===== src/rtl/hazard_ctrl_pkg.sv =====
// Shared pipeline definitions for the hazard unit: register/forward widths, forward
// select encodings, stage-record layout and the forward-select priority helper.
package hazard_ctrl_pkg;

  localparam int REG_W     = 5;
  localparam int FWD_SEL_W = 2;
  localparam int CNT_W     = 32;

  typedef logic [REG_W-1:0]     reg_t;
  typedef logic [FWD_SEL_W-1:0] fwd_t;

  localparam fwd_t FWD_GRF = 2'd0;
  localparam fwd_t FWD_M   = 2'd1;
  localparam fwd_t FWD_W   = 2'd2;

  typedef struct packed {
    logic we;
    reg_t wa;
    logic lw;
    reg_t rs;
    reg_t rt;
    logic use_rs;
    logic use_rt;
  } stage_rec_t;

  localparam stage_rec_t BUBBLE = '0;

  // M wins over W, but a load still in M has no data yet, so it cannot forward.
  function automatic fwd_t fwd_sel(input logic hit_m, input logic hit_m_lw, input logic hit_w);
    fwd_t sel;
    sel = FWD_GRF;
    if (hit_m && !hit_m_lw) begin
      sel = FWD_M;
    end else if (hit_w) begin
      sel = FWD_W;
    end
    return sel;
  endfunction

endpackage


===== src/rtl/hazard_match.sv =====
// Compares one source register against one stage record's destination; purely combinational.
// Register 0 never matches, and an unused source never matches.
module hazard_match
  import hazard_ctrl_pkg::*;
(
  input  logic src_use,
  input  reg_t src,
  input  logic rec_we,
  input  reg_t rec_wa,
  input  logic rec_lw,
  output logic hit,
  output logic hit_lw
);

  assign hit    = src_use && rec_we && (rec_wa == src) && (src != '0);
  assign hit_lw = hit && rec_lw;

endmodule


===== src/rtl/hazard_ctrl.sv =====
// Hazard unit: same-cycle stall and forward selects from E/M/W stage records; stall freezes
// PC and IF/ID and bubbles ID/EX. HAZARD_STAT_EN adds a saturating stall-cycle counter.
module hazard_ctrl
  import hazard_ctrl_pkg::*;
(
  input  logic                 clk,
  input  logic                 reset,
  input  logic [REG_W-1:0]     id_rs,
  input  logic [REG_W-1:0]     id_rt,
  input  logic                 id_use_rs,
  input  logic                 id_use_rt,
  input  logic                 id_early,
  input  logic                 id_we,
  input  logic [REG_W-1:0]     id_wa,
  input  logic                 id_lw,
  output logic                 stall,
  output logic [FWD_SEL_W-1:0] fwd_rs_d,
  output logic [FWD_SEL_W-1:0] fwd_rt_d,
  output logic [FWD_SEL_W-1:0] fwd_rs_e,
  output logic [FWD_SEL_W-1:0] fwd_rt_e,
  output logic [CNT_W-1:0]     stall_cnt
);

  stage_rec_t id_rec;
  stage_rec_t e_q;
  stage_rec_t m_q;
  stage_rec_t w_q;

  always_comb begin
    id_rec        = BUBBLE;
    id_rec.we     = id_we;
    id_rec.wa     = id_wa;
    id_rec.lw     = id_lw;
    id_rec.rs     = id_rs;
    id_rec.rt     = id_rt;
    id_rec.use_rs = id_use_rs;
    id_rec.use_rt = id_use_rt;
  end

  always_ff @(posedge clk or posedge reset) begin
    if (reset) begin
      e_q <= BUBBLE;
      m_q <= BUBBLE;
      w_q <= BUBBLE;
    end else begin
      e_q <= stall ? BUBBLE : id_rec;
      m_q <= e_q;
      w_q <= m_q;
    end
  end

  logic d_rs_e_hit, d_rs_e_lw, d_rs_m_hit, d_rs_m_lw, d_rs_w_hit, d_rs_w_lw;
  logic d_rt_e_hit, d_rt_e_lw, d_rt_m_hit, d_rt_m_lw, d_rt_w_hit, d_rt_w_lw;
  logic x_rs_m_hit, x_rs_m_lw, x_rs_w_hit, x_rs_w_lw;
  logic x_rt_m_hit, x_rt_m_lw, x_rt_w_hit, x_rt_w_lw;

  // ID sources against E, M, W.
  hazard_match u_d_rs_e (
    .src_use (id_use_rs), .src (id_rs),
    .rec_we  (e_q.we),    .rec_wa (e_q.wa), .rec_lw (e_q.lw),
    .hit     (d_rs_e_hit), .hit_lw (d_rs_e_lw)
  );
  hazard_match u_d_rs_m (
    .src_use (id_use_rs), .src (id_rs),
    .rec_we  (m_q.we),    .rec_wa (m_q.wa), .rec_lw (m_q.lw),
    .hit     (d_rs_m_hit), .hit_lw (d_rs_m_lw)
  );
  hazard_match u_d_rs_w (
    .src_use (id_use_rs), .src (id_rs),
    .rec_we  (w_q.we),    .rec_wa (w_q.wa), .rec_lw (w_q.lw),
    .hit     (d_rs_w_hit), .hit_lw (d_rs_w_lw)
  );
  hazard_match u_d_rt_e (
    .src_use (id_use_rt), .src (id_rt),
    .rec_we  (e_q.we),    .rec_wa (e_q.wa), .rec_lw (e_q.lw),
    .hit     (d_rt_e_hit), .hit_lw (d_rt_e_lw)
  );
  hazard_match u_d_rt_m (
    .src_use (id_use_rt), .src (id_rt),
    .rec_we  (m_q.we),    .rec_wa (m_q.wa), .rec_lw (m_q.lw),
    .hit     (d_rt_m_hit), .hit_lw (d_rt_m_lw)
  );
  hazard_match u_d_rt_w (
    .src_use (id_use_rt), .src (id_rt),
    .rec_we  (w_q.we),    .rec_wa (w_q.wa), .rec_lw (w_q.lw),
    .hit     (d_rt_w_hit), .hit_lw (d_rt_w_lw)
  );

  // EX sources (held in the E record) against M and W.
  hazard_match u_x_rs_m (
    .src_use (e_q.use_rs), .src (e_q.rs),
    .rec_we  (m_q.we),     .rec_wa (m_q.wa), .rec_lw (m_q.lw),
    .hit     (x_rs_m_hit), .hit_lw (x_rs_m_lw)
  );
  hazard_match u_x_rs_w (
    .src_use (e_q.use_rs), .src (e_q.rs),
    .rec_we  (w_q.we),     .rec_wa (w_q.wa), .rec_lw (w_q.lw),
    .hit     (x_rs_w_hit), .hit_lw (x_rs_w_lw)
  );
  hazard_match u_x_rt_m (
    .src_use (e_q.use_rt), .src (e_q.rt),
    .rec_we  (m_q.we),     .rec_wa (m_q.wa), .rec_lw (m_q.lw),
    .hit     (x_rt_m_hit), .hit_lw (x_rt_m_lw)
  );
  hazard_match u_x_rt_w (
    .src_use (e_q.use_rt), .src (e_q.rt),
    .rec_we  (w_q.we),     .rec_wa (w_q.wa), .rec_lw (w_q.lw),
    .hit     (x_rt_w_hit), .hit_lw (x_rt_w_lw)
  );

  // Early consumers (beq/jr) cannot wait for EX forwarding; any consumer must wait out a load in E.
  logic early_stall;
  logic load_use_stall;

  always_comb begin
    early_stall    = 1'b0;
    load_use_stall = 1'b0;
    if (id_early && (d_rs_e_hit || d_rt_e_hit || d_rs_m_lw || d_rt_m_lw)) begin
      early_stall = 1'b1;
    end
    if (d_rs_e_lw || d_rt_e_lw) begin
      load_use_stall = 1'b1;
    end
    stall = early_stall || load_use_stall;
  end

  always_comb begin
    fwd_rs_d = fwd_sel(d_rs_m_hit, d_rs_m_lw, d_rs_w_hit);
    fwd_rt_d = fwd_sel(d_rt_m_hit, d_rt_m_lw, d_rt_w_hit);
    fwd_rs_e = fwd_sel(x_rs_m_hit, x_rs_m_lw, x_rs_w_hit);
    fwd_rt_e = fwd_sel(x_rt_m_hit, x_rt_m_lw, x_rt_w_hit);
  end

  // W only supplies a destination; its source fields and load flags towards W are never consulted.
  logic unused_w_bits;
  assign unused_w_bits = ^{w_q.rs, w_q.rt, w_q.use_rs, w_q.use_rt,
                           d_rs_w_lw, d_rt_w_lw, x_rs_w_lw, x_rt_w_lw};

`ifdef HAZARD_STAT_EN
  logic [CNT_W-1:0] stall_cnt_q;

  always_ff @(posedge clk or posedge reset) begin
    if (reset) begin
      stall_cnt_q <= '0;
    end else if (stall && (stall_cnt_q != {CNT_W{1'b1}})) begin
      stall_cnt_q <= stall_cnt_q + {{(CNT_W-1){1'b0}}, 1'b1};
    end
  end

  assign stall_cnt = stall_cnt_q;
`else
  assign stall_cnt = '0;
`endif

endmodule


===== config.mk =====
export PLATFORM = asap7
export DESIGN_NAME = hazard_ctrl
export DESIGN_NICKNAME = d
export VERILOG_FILES = /design/src/rtl/hazard_ctrl_pkg.sv /design/src/rtl/hazard_match.sv /design/src/rtl/hazard_ctrl.sv
export SDC_FILE = /design/constraint.sdc
export NUM_CORES = 1
export LEC_CHECK = 0
export ABC_CLOCK_PERIOD_IN_PS = 356
export BUFFER_PORTS_ARGS = -buffer_cell BUFx3_ASAP7_75t_R
export CAP_MARGIN = 20
export CORE_ASPECT_RATIO = 1.5
export CORE_MARGIN = 1.2
export CORE_UTILIZATION = 29
export CORNER = TC
export DETAILED_ROUTE_END_ITERATION = 6
export PLACE_DENSITY = 0.58
export SETUP_SLACK_MARGIN = 50.0
export SLEW_MARGIN = 20
export SYNTH_ARGS = -nofsm -noshare
export SYNTH_HDL_FRONTEND = slang
export SYNTH_SLANG_ARGS = --single-unit

===== constraint.sdc =====
# times in ps, capacitances in fF
create_clock -name clk -period 356 [get_ports clk]
set_input_delay 71.2 -clock clk [delete_from_list [all_inputs] [get_ports clk]]
set_output_delay 71.2 -clock clk [all_outputs]
set_load 10 [all_outputs]

==> After elaboration in Yosys (flattened, before gate mapping) <==
Index checks and enable logic that the tools add are counted.
{ "op_classes": {"n_eq_ne": 10, "n_mux": 11, "reduce_logical": 54} }
{ "op_table": {"columns": ["cell", "n"], "rows": [
  ["== test 5 bit", 10],
  ["logical AND 1 bit", 41],
  ["nonzero test 5 bit", 4],
  ["2-to-1 mux 19 bit", 1],
  ["2-to-1 mux 2 bit", 8],
  ["logical OR 1 bit", 5],
  ["zero test 1 bit", 4],
  ["2-to-1 mux 1 bit", 2]
]} }
{ "word_totals": {"register_bits": 32, "output_inout_bits": 41} }

==> Depth between registers and ports, before layout <==
Gate-level depths: netlist of the first run.
{ "depth": {"depth_word": 10, "mapped_depth": 7, "depth_no_buf": 5} }

==> Modules after synthesis <==
A second synthesis of the first run with hierarchy kept.
{ "hier_totals": {"hier_cells": 290, "hier_area_um2": 36.523} }
{ "modules_own_cells": {"columns": ["module", "n_inst", "cells_each", "area_per_inst_um2", "seq_area_each_um2"], "rows": [
  ["hazard_ctrl", 1, 160, 22.380, 12.510],
  ["hazard_match", 10, 13, 1.414, 0.000]
]} }

==> Worst setup path after synthesis of the first run <==
OpenSTA, ideal clock, no wires.
{ "synth_timing": {"path_type": "reg2out", "start": "register m_q[15] (netlist bit)", "end": "output port fwd_rs_e[1]", "t_arrival_ps": 292.4, "path_slack_ps": -7.6, "path_stages_with_launch": 5, "path_buffers": 0, "path_cell_list": "DFFASRHQNx1 -> XNOR2x2 -> AND4x1 -> AND5x1 -> NOR2x1"} }
{ "synth_between": {"elab_chain_cells": 7} }
{ "synth_rtl": {"columns": ["element", "line_no", "rtl"], "rows": [
  ["start: declaration", "hazard_ctrl.sv:26", "stage_rec_t m_q;"],
  ["start signal: assignment", "hazard_ctrl.sv:47", "m_q <= e_q;"],
  ["== test 5 bit *", "hazard_match.sv:15", "assign hit = src_use && rec_we && (rec_wa == src) && (src != '0);"],
  ["logical AND 1 bit * (2 in a row)", "hazard_match.sv:15", null],
  ["logical AND 1 bit", "hazard_match.sv:16", "assign hit_lw = hit && rec_lw;"],
  ["zero test 1 bit", "hazard_ctrl_pkg.sv:32", "if (hit_m && !hit_m_lw) begin"],
  ["logical AND 1 bit *", "hazard_ctrl_pkg.sv:32", null],
  ["2-to-1 mux 2 bit *", "hazard_ctrl_pkg.sv:32", null],
  ["end: declaration", "hazard_ctrl.sv:19", "output logic [FWD_SEL_W-1:0] fwd_rs_e,"]
]} }
Mark *: on every way between the ends. The rest lies on a longest branch, timed or not.

==> Final worst setup path of the first run <==
{ "layout_timing": {"start": "register m_q[15] (netlist bit)", "end": "output port fwd_rt_e[1]"} }
{ "layout_between": {"elab_chain_cells": 7} }
{ "layout_rtl": {"columns": ["element", "line_no", "rtl"], "rows": [
  ["== test 5 bit *", "hazard_match.sv:15", null],
  ["logical AND 1 bit * (2 in a row)", "hazard_match.sv:15", null],
  ["logical AND 1 bit", "hazard_match.sv:16", null],
  ["zero test 1 bit", "hazard_ctrl_pkg.sv:32", null],
  ["logical AND 1 bit *", "hazard_ctrl_pkg.sv:32", null],
  ["2-to-1 mux 2 bit *", "hazard_ctrl_pkg.sv:32", null],
  ["end: declaration", "hazard_ctrl.sv:20", "output logic [FWD_SEL_W-1:0] fwd_rt_e,"]
]} }
Marks and branches as above.

==> run_results.csv, run 1 <==
group,metric,value,unit
outcome,outcome,"finished, violations left",
outcome,failing_checks,"negative setup slack",
final_layout,area_delta_synth_final,27.3,%
worst_setup_path,crit_arrival,315,ps
timing,setup_viol_count_final,9,
floorplan,fp.dieArea,160,µm²
worst_setup_path,setup.worst_path.end_class,"primary output",
logic_synthesis,post_syn_area,30.2,µm²
timing,drv_slew,0,
worst_setup_path,path_max_fanout,4,
timing,post-route-period-util,108,%
route,drt.antenna.violating_nets,0,
timing,achievable-frequency,2.59,GHz
worst_hold_path,worst_hold_path_type,"input pin to flop",
placed_design,post-dp-hpwl,543,µm
final_layout,final_layout_size_suffix_gt1_share,47.1,%
floorplan,ios,63,
floorplan,fp.dieW,10.7,µm
clocking,cts_max_level,2,
route,routed_wirelength,648,µm
logic_synthesis,syn_area_per_cell,0.152,µm²
final_layout,nFillCells,522,
floorplan,core,100,µm²
worst_setup_path,start_kind,"flop",
timing,timing_hold_violations_final,0,
final_layout,fin_nets,296,
logic_synthesis,post-synth-top-area-fraction,40.2,%
global_route,grt_util_all_layers,5.01,%
flow_run,max_cap_violations,0,
final_layout,postLayoutCoreUtil,38.3,%
logic_synthesis,number_of_register_bits_inferred_by_synthesis,32,
final_layout,antenna-diode-count,0,
timing,final.setup_skew,2.59,ps
route,remaining_drc_errors,0,
placed_design,gp_congestion,0.495,
route,drt_first_pass_iters,4,
worst_setup_path,regToRegSetupSlack,65,ps
power,p_per_area,6640,nW/µm²
timing,worstMarginPinSlew,135,ps
route,drt_first_iter_violations,28,
floorplan,die_height,14.9,µm
route,routed_vias,1925,
timing,remaining_max_slew_budget_at_the_tightest_pin,57.8,%
route,wl_per_cell,1.78,µm
logic_synthesis,synth_area_leaders,"DFFASRHQNx1_ASAP7_75t_R, XNOR2x2_ASAP7_75t_R, XOR2x2_ASAP7_75t_R, BUFx2_ASAP7_75t_R, AND3x2_ASAP7_75t_R",
worst_setup_path,setup.worst_path.class,"flop to primary output",
logic_synthesis,synthesized_netlist_cell_count,199,
final_layout,multi_input_area,14.9,µm²
global_route,grt_pass1_vias,1909,
route,routed_via_density,5.29,
clocking,cts-root-to-sink-buffers,2,
power,design_power_total,0.255,mW
floorplan,floorplan.rows,45,
clocking,tritoncts,"done",
placed_design,placed_cells,353,
global_route,grt_remaining_overflow,0,
timing,final.min_clock_period,386,ps
clocking,clkSlewWorstSetupHoldPaths,19,ps
global_route,grt_first_pass_wirelength,971,µm
floorplan,initial_core_util,30.1,%
logic_synthesis,synth_seq_area_share,40.2,%
logic_synthesis,yosys_warnings,1,
timing,setup_repair_after_global_routing_missed_its_margin,"yes",
clocking,total_clock_sinks,32,
clocking,tritoncts.num_buffers,5,
placed_design,port_buffers,30,
final_layout,sequential_cell_area,12.1,µm²
power,leakage_power_total,26.8,nW
clocking,clock_latency,54,ps
placed_design,placement.setup.worst_slack,10.4,ps
power,max-vdd-ir-drop,1.57,mV
clocking,clockRootBuffer,"BUFx4_ASAP7_75t_R",
global_route,grt_start_max_net_pins,20,
timing,final.setup.worst_slack,-29.9,ps
logic_synthesis,synth_top_area_cell,"DFFASRHQNx1_ASAP7_75t_R",
final_layout,layoutNonFillerInstCount,364,
worst_setup_path,worstPathRequired,285,ps
logic_synthesis,synth.distinct_cells,28,
## cell type report
type	instances	share of cell area, %
timing repair buffer	44	11.7
sequential	32	31.6
clock buffer	7	2.05
multi-input combinational	111	38.7
inverter	16	1.82
tie	64	7.29
tap	90	6.83
## logic make-up after synthesis
group	synth area share (%)
xor+xnor	23.4
compound gates	3.62
buf+inv	12.8
other cells	0.290
simple gates	19.8
flops	40.2
## Yosys cell counts, drive strengths merged
master and n:
BUF 38, DFFASRHQN 32, XNOR2 23, XOR2 21, AND3 19, INV 16
OR4 9, NOR2 6, AND2 4, AND4 4, AND5 4, OR5 4
NAND2 3, OAI21 3, OR3 3, AO21 2, AO222 1, AOI22 1
NOR3 1, OA21 1, OAI22 1, OR2 1, TIEHI 1, TIELO 1
## placed cells by master, fill, tap and decap left out, types with 3 or more instances in the layout
master	netlist	routed
AND3x2_ASAP7_75t_R	19	19
AND4x1_ASAP7_75t_R	4	4
BUFx3_ASAP7_75t_R	0	35
BUFx4_ASAP7_75t_R	0	5
BUFx6f_ASAP7_75t_R	4	8
DFFASRHQNx1_ASAP7_75t_R	32	32
INVx1_ASAP7_75t_R	16	16
NOR2x2_ASAP7_75t_R	1	4
OAI21x1_ASAP7_75t_R	3	3
OR3x1_ASAP7_75t_R	3	3
OR4x1_ASAP7_75t_R	9	9
OR5x1_ASAP7_75t_R	4	4
TIEHIx1_ASAP7_75t_R	1	32
TIELOx1_ASAP7_75t_R	1	32
XNOR2x2_ASAP7_75t_R	23	23
XOR2x2_ASAP7_75t_R	21	21
## per-stage QoR
stage                     cell area (µm²)  hold WS, ps  setup TNS (ps)
after floorplan                      33.5         50.5               0
after global placement               36.5         50.9               0
after detailed placement             36.5         51.3               0
after CTS                            38.4         28.6            -235
after global routing                 38.4         26.3            -278
final                                38.4         30.0            -203
## state kept, by name, indices dropped and copies added (netlist names)
name / flops
w_q: 6
m_q: 7
e_q: 19
## routing by layer
metal | wire [µm] | track usage, % | vias to the layer above | part of all wire [%]
M4 | 71 | 2.58 | 32 | 11
M3 | 356 | 11.6 | 120 | 55
M5 | 22 | 1.61 | 0 | 3.4
M6 | 0 | 0 | 0 | 0
M2 | 197 | 8.29 | 1062 | 30
M7 | 0 | 0 | - | 0
M1 | - | - | 711 | -
## worst max-delay path, stage by stage, from the launching register on
cell	delay, ps
DFFASRHQNx1_ASAP7_75t_R	81
XOR2x2_ASAP7_75t_R	39
OR4x1_ASAP7_75t_R	34
OR4x1_ASAP7_75t_R	46
NOR2x2_ASAP7_75t_R	18
NOR3x2_ASAP7_75t_R	18
BUFx6f_ASAP7_75t_R	25
## power by group
group | leakage (nW) | internal (mW) | switching, mW | total (mW)
Combinational | 20.0 | 0.0370 | 0.0459 | 0.0829
Clock | 0.972 | 0.0398 | 0.0334 | 0.0732
Sequential | 5.75 | 0.0907 | 0.00832 | 0.0990
## worst paths after layout
| kind | from | to | cells past startpoint |
|---|---|---|---|
| hold / removal | id_wa[1] | e_q[14] | 2 |
| hold reg to reg | e_q[12] | m_q[12] | 1 |
| setup reg to reg | m_q[16] | e_q[2] | 6 |
| setup / recovery | m_q[15] | fwd_rt_e[1] | 6 |
| min in group asynchronous | reset | m_q[14] | 2 |
| max in group asynchronous | reset | e_q[7] | 3 |
## repair_timing
action                     CTS  global route
hold buffers                 0             0
pin swaps                   11             2
setup endpoints to repair    9             9
setup buffers                4             0
gates resized for setup     17             1
Power figures use the tool's default switching activity.
==> inputs of run 2 (changes only) <==
--- a/config.mk
+++ b/config.mk
@@ -13,7 +13,7 @@
 export CORE_UTILIZATION = 29
 export CORNER = TC
 export DETAILED_ROUTE_END_ITERATION = 6
-export PLACE_DENSITY = 0.58
+export PLACE_DENSITY = 0.55
 export SETUP_SLACK_MARGIN = 50.0
 export SLEW_MARGIN = 20
 export SYNTH_ARGS = -nofsm -noshare
==> run 2 against run 1 <==
Against the previous run:
- the flow still finishes with violations (negative setup slack)
- clock-buffer cell count is the same
- sequential share of layout area shrank 0.96 points
- first-iteration DRC count shrank 68%
- worst setup slack gained 1.3 ps
- critical path type unchanged
- critical endpoint is now fwd_rs_d[1]
- largest power group unchanged
==> run_results.csv, run 2 (synthesis gave the netlist of run 1 again) <==
group,metric,value,unit
outcome,outcome,"finished, violations left",
outcome,failing_checks,"negative setup slack",
final_layout,fin_nets,309,
clocking,cts-root-to-sink-buffers,2,
worst_setup_path,r2r_start,"m_q[15]",
worst_setup_path,path_max_fanout,3,
final_layout,nFillCells,510,
final_layout,final_layout_size_suffix_gt1_share,49.5,%
route,wl_per_cell,1.79,µm
global_route,grt_remaining_overflow,0,
global_route,globalRoutem4Util,2.19,%
route,routed_vias,1941,
clocking,tritoncts,"done",
floorplan,initial_core_util,30.1,%
worst_hold_path,hold-path-endpoint,"e_q[15]",
timing,worstMarginPinSlew,103,ps
global_route,grt_start_max_net_pins,33,
route,drt.antenna.violating_nets,0,
worst_setup_path,setup.worst_path.class,"flop to primary output",
flow_run,max_cap_violations,0,
global_route,grt_first_pass_wirelength,1010,µm
worst_setup_path,regToRegSetupSlack,65,ps
worst_setup_path,critical-path-slowest-cell,"DFFASRHQNx1_ASAP7_75t_R",
final_layout,largest_reg_flops,19,
timing,achievable-frequency,2.60,GHz
floorplan,floorplan.rows,45,
final_layout,final_common_cell,"BUFx3_ASAP7_75t_R",
clocking,cts_max_level,2,
final_layout,area_delta_synth_final,31.3,%
clocking,tritoncts.num_buffers,5,
final_layout,top_regs,"e_q: 19 flops, m_q: 7 flops, w_q: 6 flops",
floorplan,ios,63,
timing,final.setup_skew,2.87,ps
timing,remaining_max_slew_budget_at_the_tightest_pin,67.8,%
floorplan,fp.dieW,10.7,µm
route,drt_first_iter_violations,9,
placed_design,gp_congestion,0.554,
worst_setup_path,critical_path.cell_chain,"BUFx3 > XOR2x2 > AND5x1 > AND4x1 > AND2x4 > NOR2x2 > BUFx6f",
power,p_per_area,6660,nW/µm²
final_layout,layout.cells.most_common_list,"BUFx3_ASAP7_75t_R, TIELOx1_ASAP7_75t_R, DFFASRHQNx1_ASAP7_75t_R, TIEHIx1_ASAP7_75t_R, XNOR2x2_ASAP7_75t_R",
global_route,grtUsagem2,8.60,%
worst_hold_path,worst_hold_path_type,"input pin to flop",
placed_design,post-dp-hpwl,559,µm
placed_design,dpl-instance-area,37.0,µm²
final_layout,antenna-diode-count,0,
timing,final.setup.worst_slack,-28.5,ps
timing,timing_hold_violations_final,0,
worst_setup_path,setup.worst_path.end_class,"primary output",
floorplan,core,100,µm²
final_layout,top_register,"e_q",
worst_setup_path,timing.rr.end,"e_q[18]",
power,design_power_total,0.264,mW
timing,drv_slew,0,
clocking,clock_latency,54,ps
route,routed_wirelength,674,µm
final_layout,finish.instance_area,39.6,µm²
clocking,clockRootBuffer,"BUFx4_ASAP7_75t_R",
worst_setup_path,crit_arrival,313,ps
worst_setup_path,cpPeakStageDelay,63,ps
timing,setup_viol_count_final,9,
power,leakage_power_total,28.1,nW
global_route,grt_pass1_vias,1938,
worst_setup_path,start_kind,"flop",
worst_hold_path,holdPathStages,2,
floorplan,fp.dieArea,160,µm²
worst_setup_path,worstPathRequired,285,ps
global_route,grt_util_all_layers,5.34,%
worst_hold_path,hold_path.startpoint,"id_wa[2]",
global_route,use_m3,12.2,%
worst_setup_path,r2r_cells,7,
timing,post-route-period-util,108,%
clocking,clkSlewWorstSetupHoldPaths,19,ps
route,routed_via_density,5.15,
route,remaining_drc_errors,0,
route,drt_first_pass_iters,3,
global_route,grt-busiest-layer,"M3",
timing,final.min_clock_period,385,ps
floorplan,die_height,14.9,µm
clocking,total_clock_sinks,32,
power,max-vdd-ir-drop,1.65,mV
timing,setup_repair_after_global_routing_missed_its_margin,"yes",
placed_design,port_buffers,30,
## run 2: changes by cell type in the layout (fill, tap and decap cells not counted), sizes merged
cell | before | now
BUF | 51 | 64
## run 2: stage by stage
stage / setup slack (ps) / utilization (%) / setup TNS [ps] / hold WS (ps) / instances
finish: -28.5 / 39.5 / -191 / 30.0 / 377
global route: -37.8 / 39.5 / -266 / 26.4 / 377
CTS: -30.2 / 39.3 / -210 / 27.7 / 376
detailed placement: 12.8 / 36.8 / 0 / 51.6 / 359
global placement: 11.8 / 36.8 / 0 / 51.6 / 359
floorplan: 15.8 / - / 0 / 50.5 / 261
## run 2: critical path, delay by kind of cell, from the launching register on
family / cells / cell delay [ps]
XOR/XNOR: 1 / 32
buffers and inverters: 2 / 50
flip-flops: 1 / 63
AND/OR/NAND/NOR: 4 / 112
## run 2: area by class of cell
type	count	area (µm²)	share of cell area, %
well taps	90	2.62	6.62
tie cells	64	2.80	7.06
multi-input cells	111	14.9	37.6
clock buffers	7	0.860	2.17
inverters	16	0.700	1.77
repair buffers	57	5.63	14.2
flip-flops and latches	32	12.1	30.6
## run 2: how the worst max path moves through the flow
stage          startpoint          end  slack [ps]  depth (start not counted)
3_5_place_dp     id_rs[0]        stall          13                          7
6_report          m_q[14]  fwd_rs_d[1]         -29                          7
2_1_floorplan     m_q[16]  fwd_rt_e[1]          16                          5
4_1_cts           m_q[14]  fwd_rs_d[1]         -30                          7
3_3_place_gp     id_rs[1]  fwd_rs_d[1]          12                          7
5_1_grt           m_q[15]  fwd_rt_e[1]         -38                          7
## run 2: per-layer routing
metal	wire length, µm	vias to the layer above
M1	-	737
M2	202	1065
M3	375	106
M4	59	33
M5	36	0
M6	0	0
M7	0	-
## run 2: what timing repair did
item,4_1_cts,5_1_grt
endpoints found under the setup margin,9,9
hold buffers,0,0
gates cloned,0,0
setup buffers,10,1
resized for setup,15,1
pin swaps,6,5
## run 2: power by group
group	switching [mW]	leakage (nW)	internal, mW
registers	0.00721	5.75	0.0906
logic	0.0480	21.3	0.0403
clock network	0.0337	1.07	0.0440
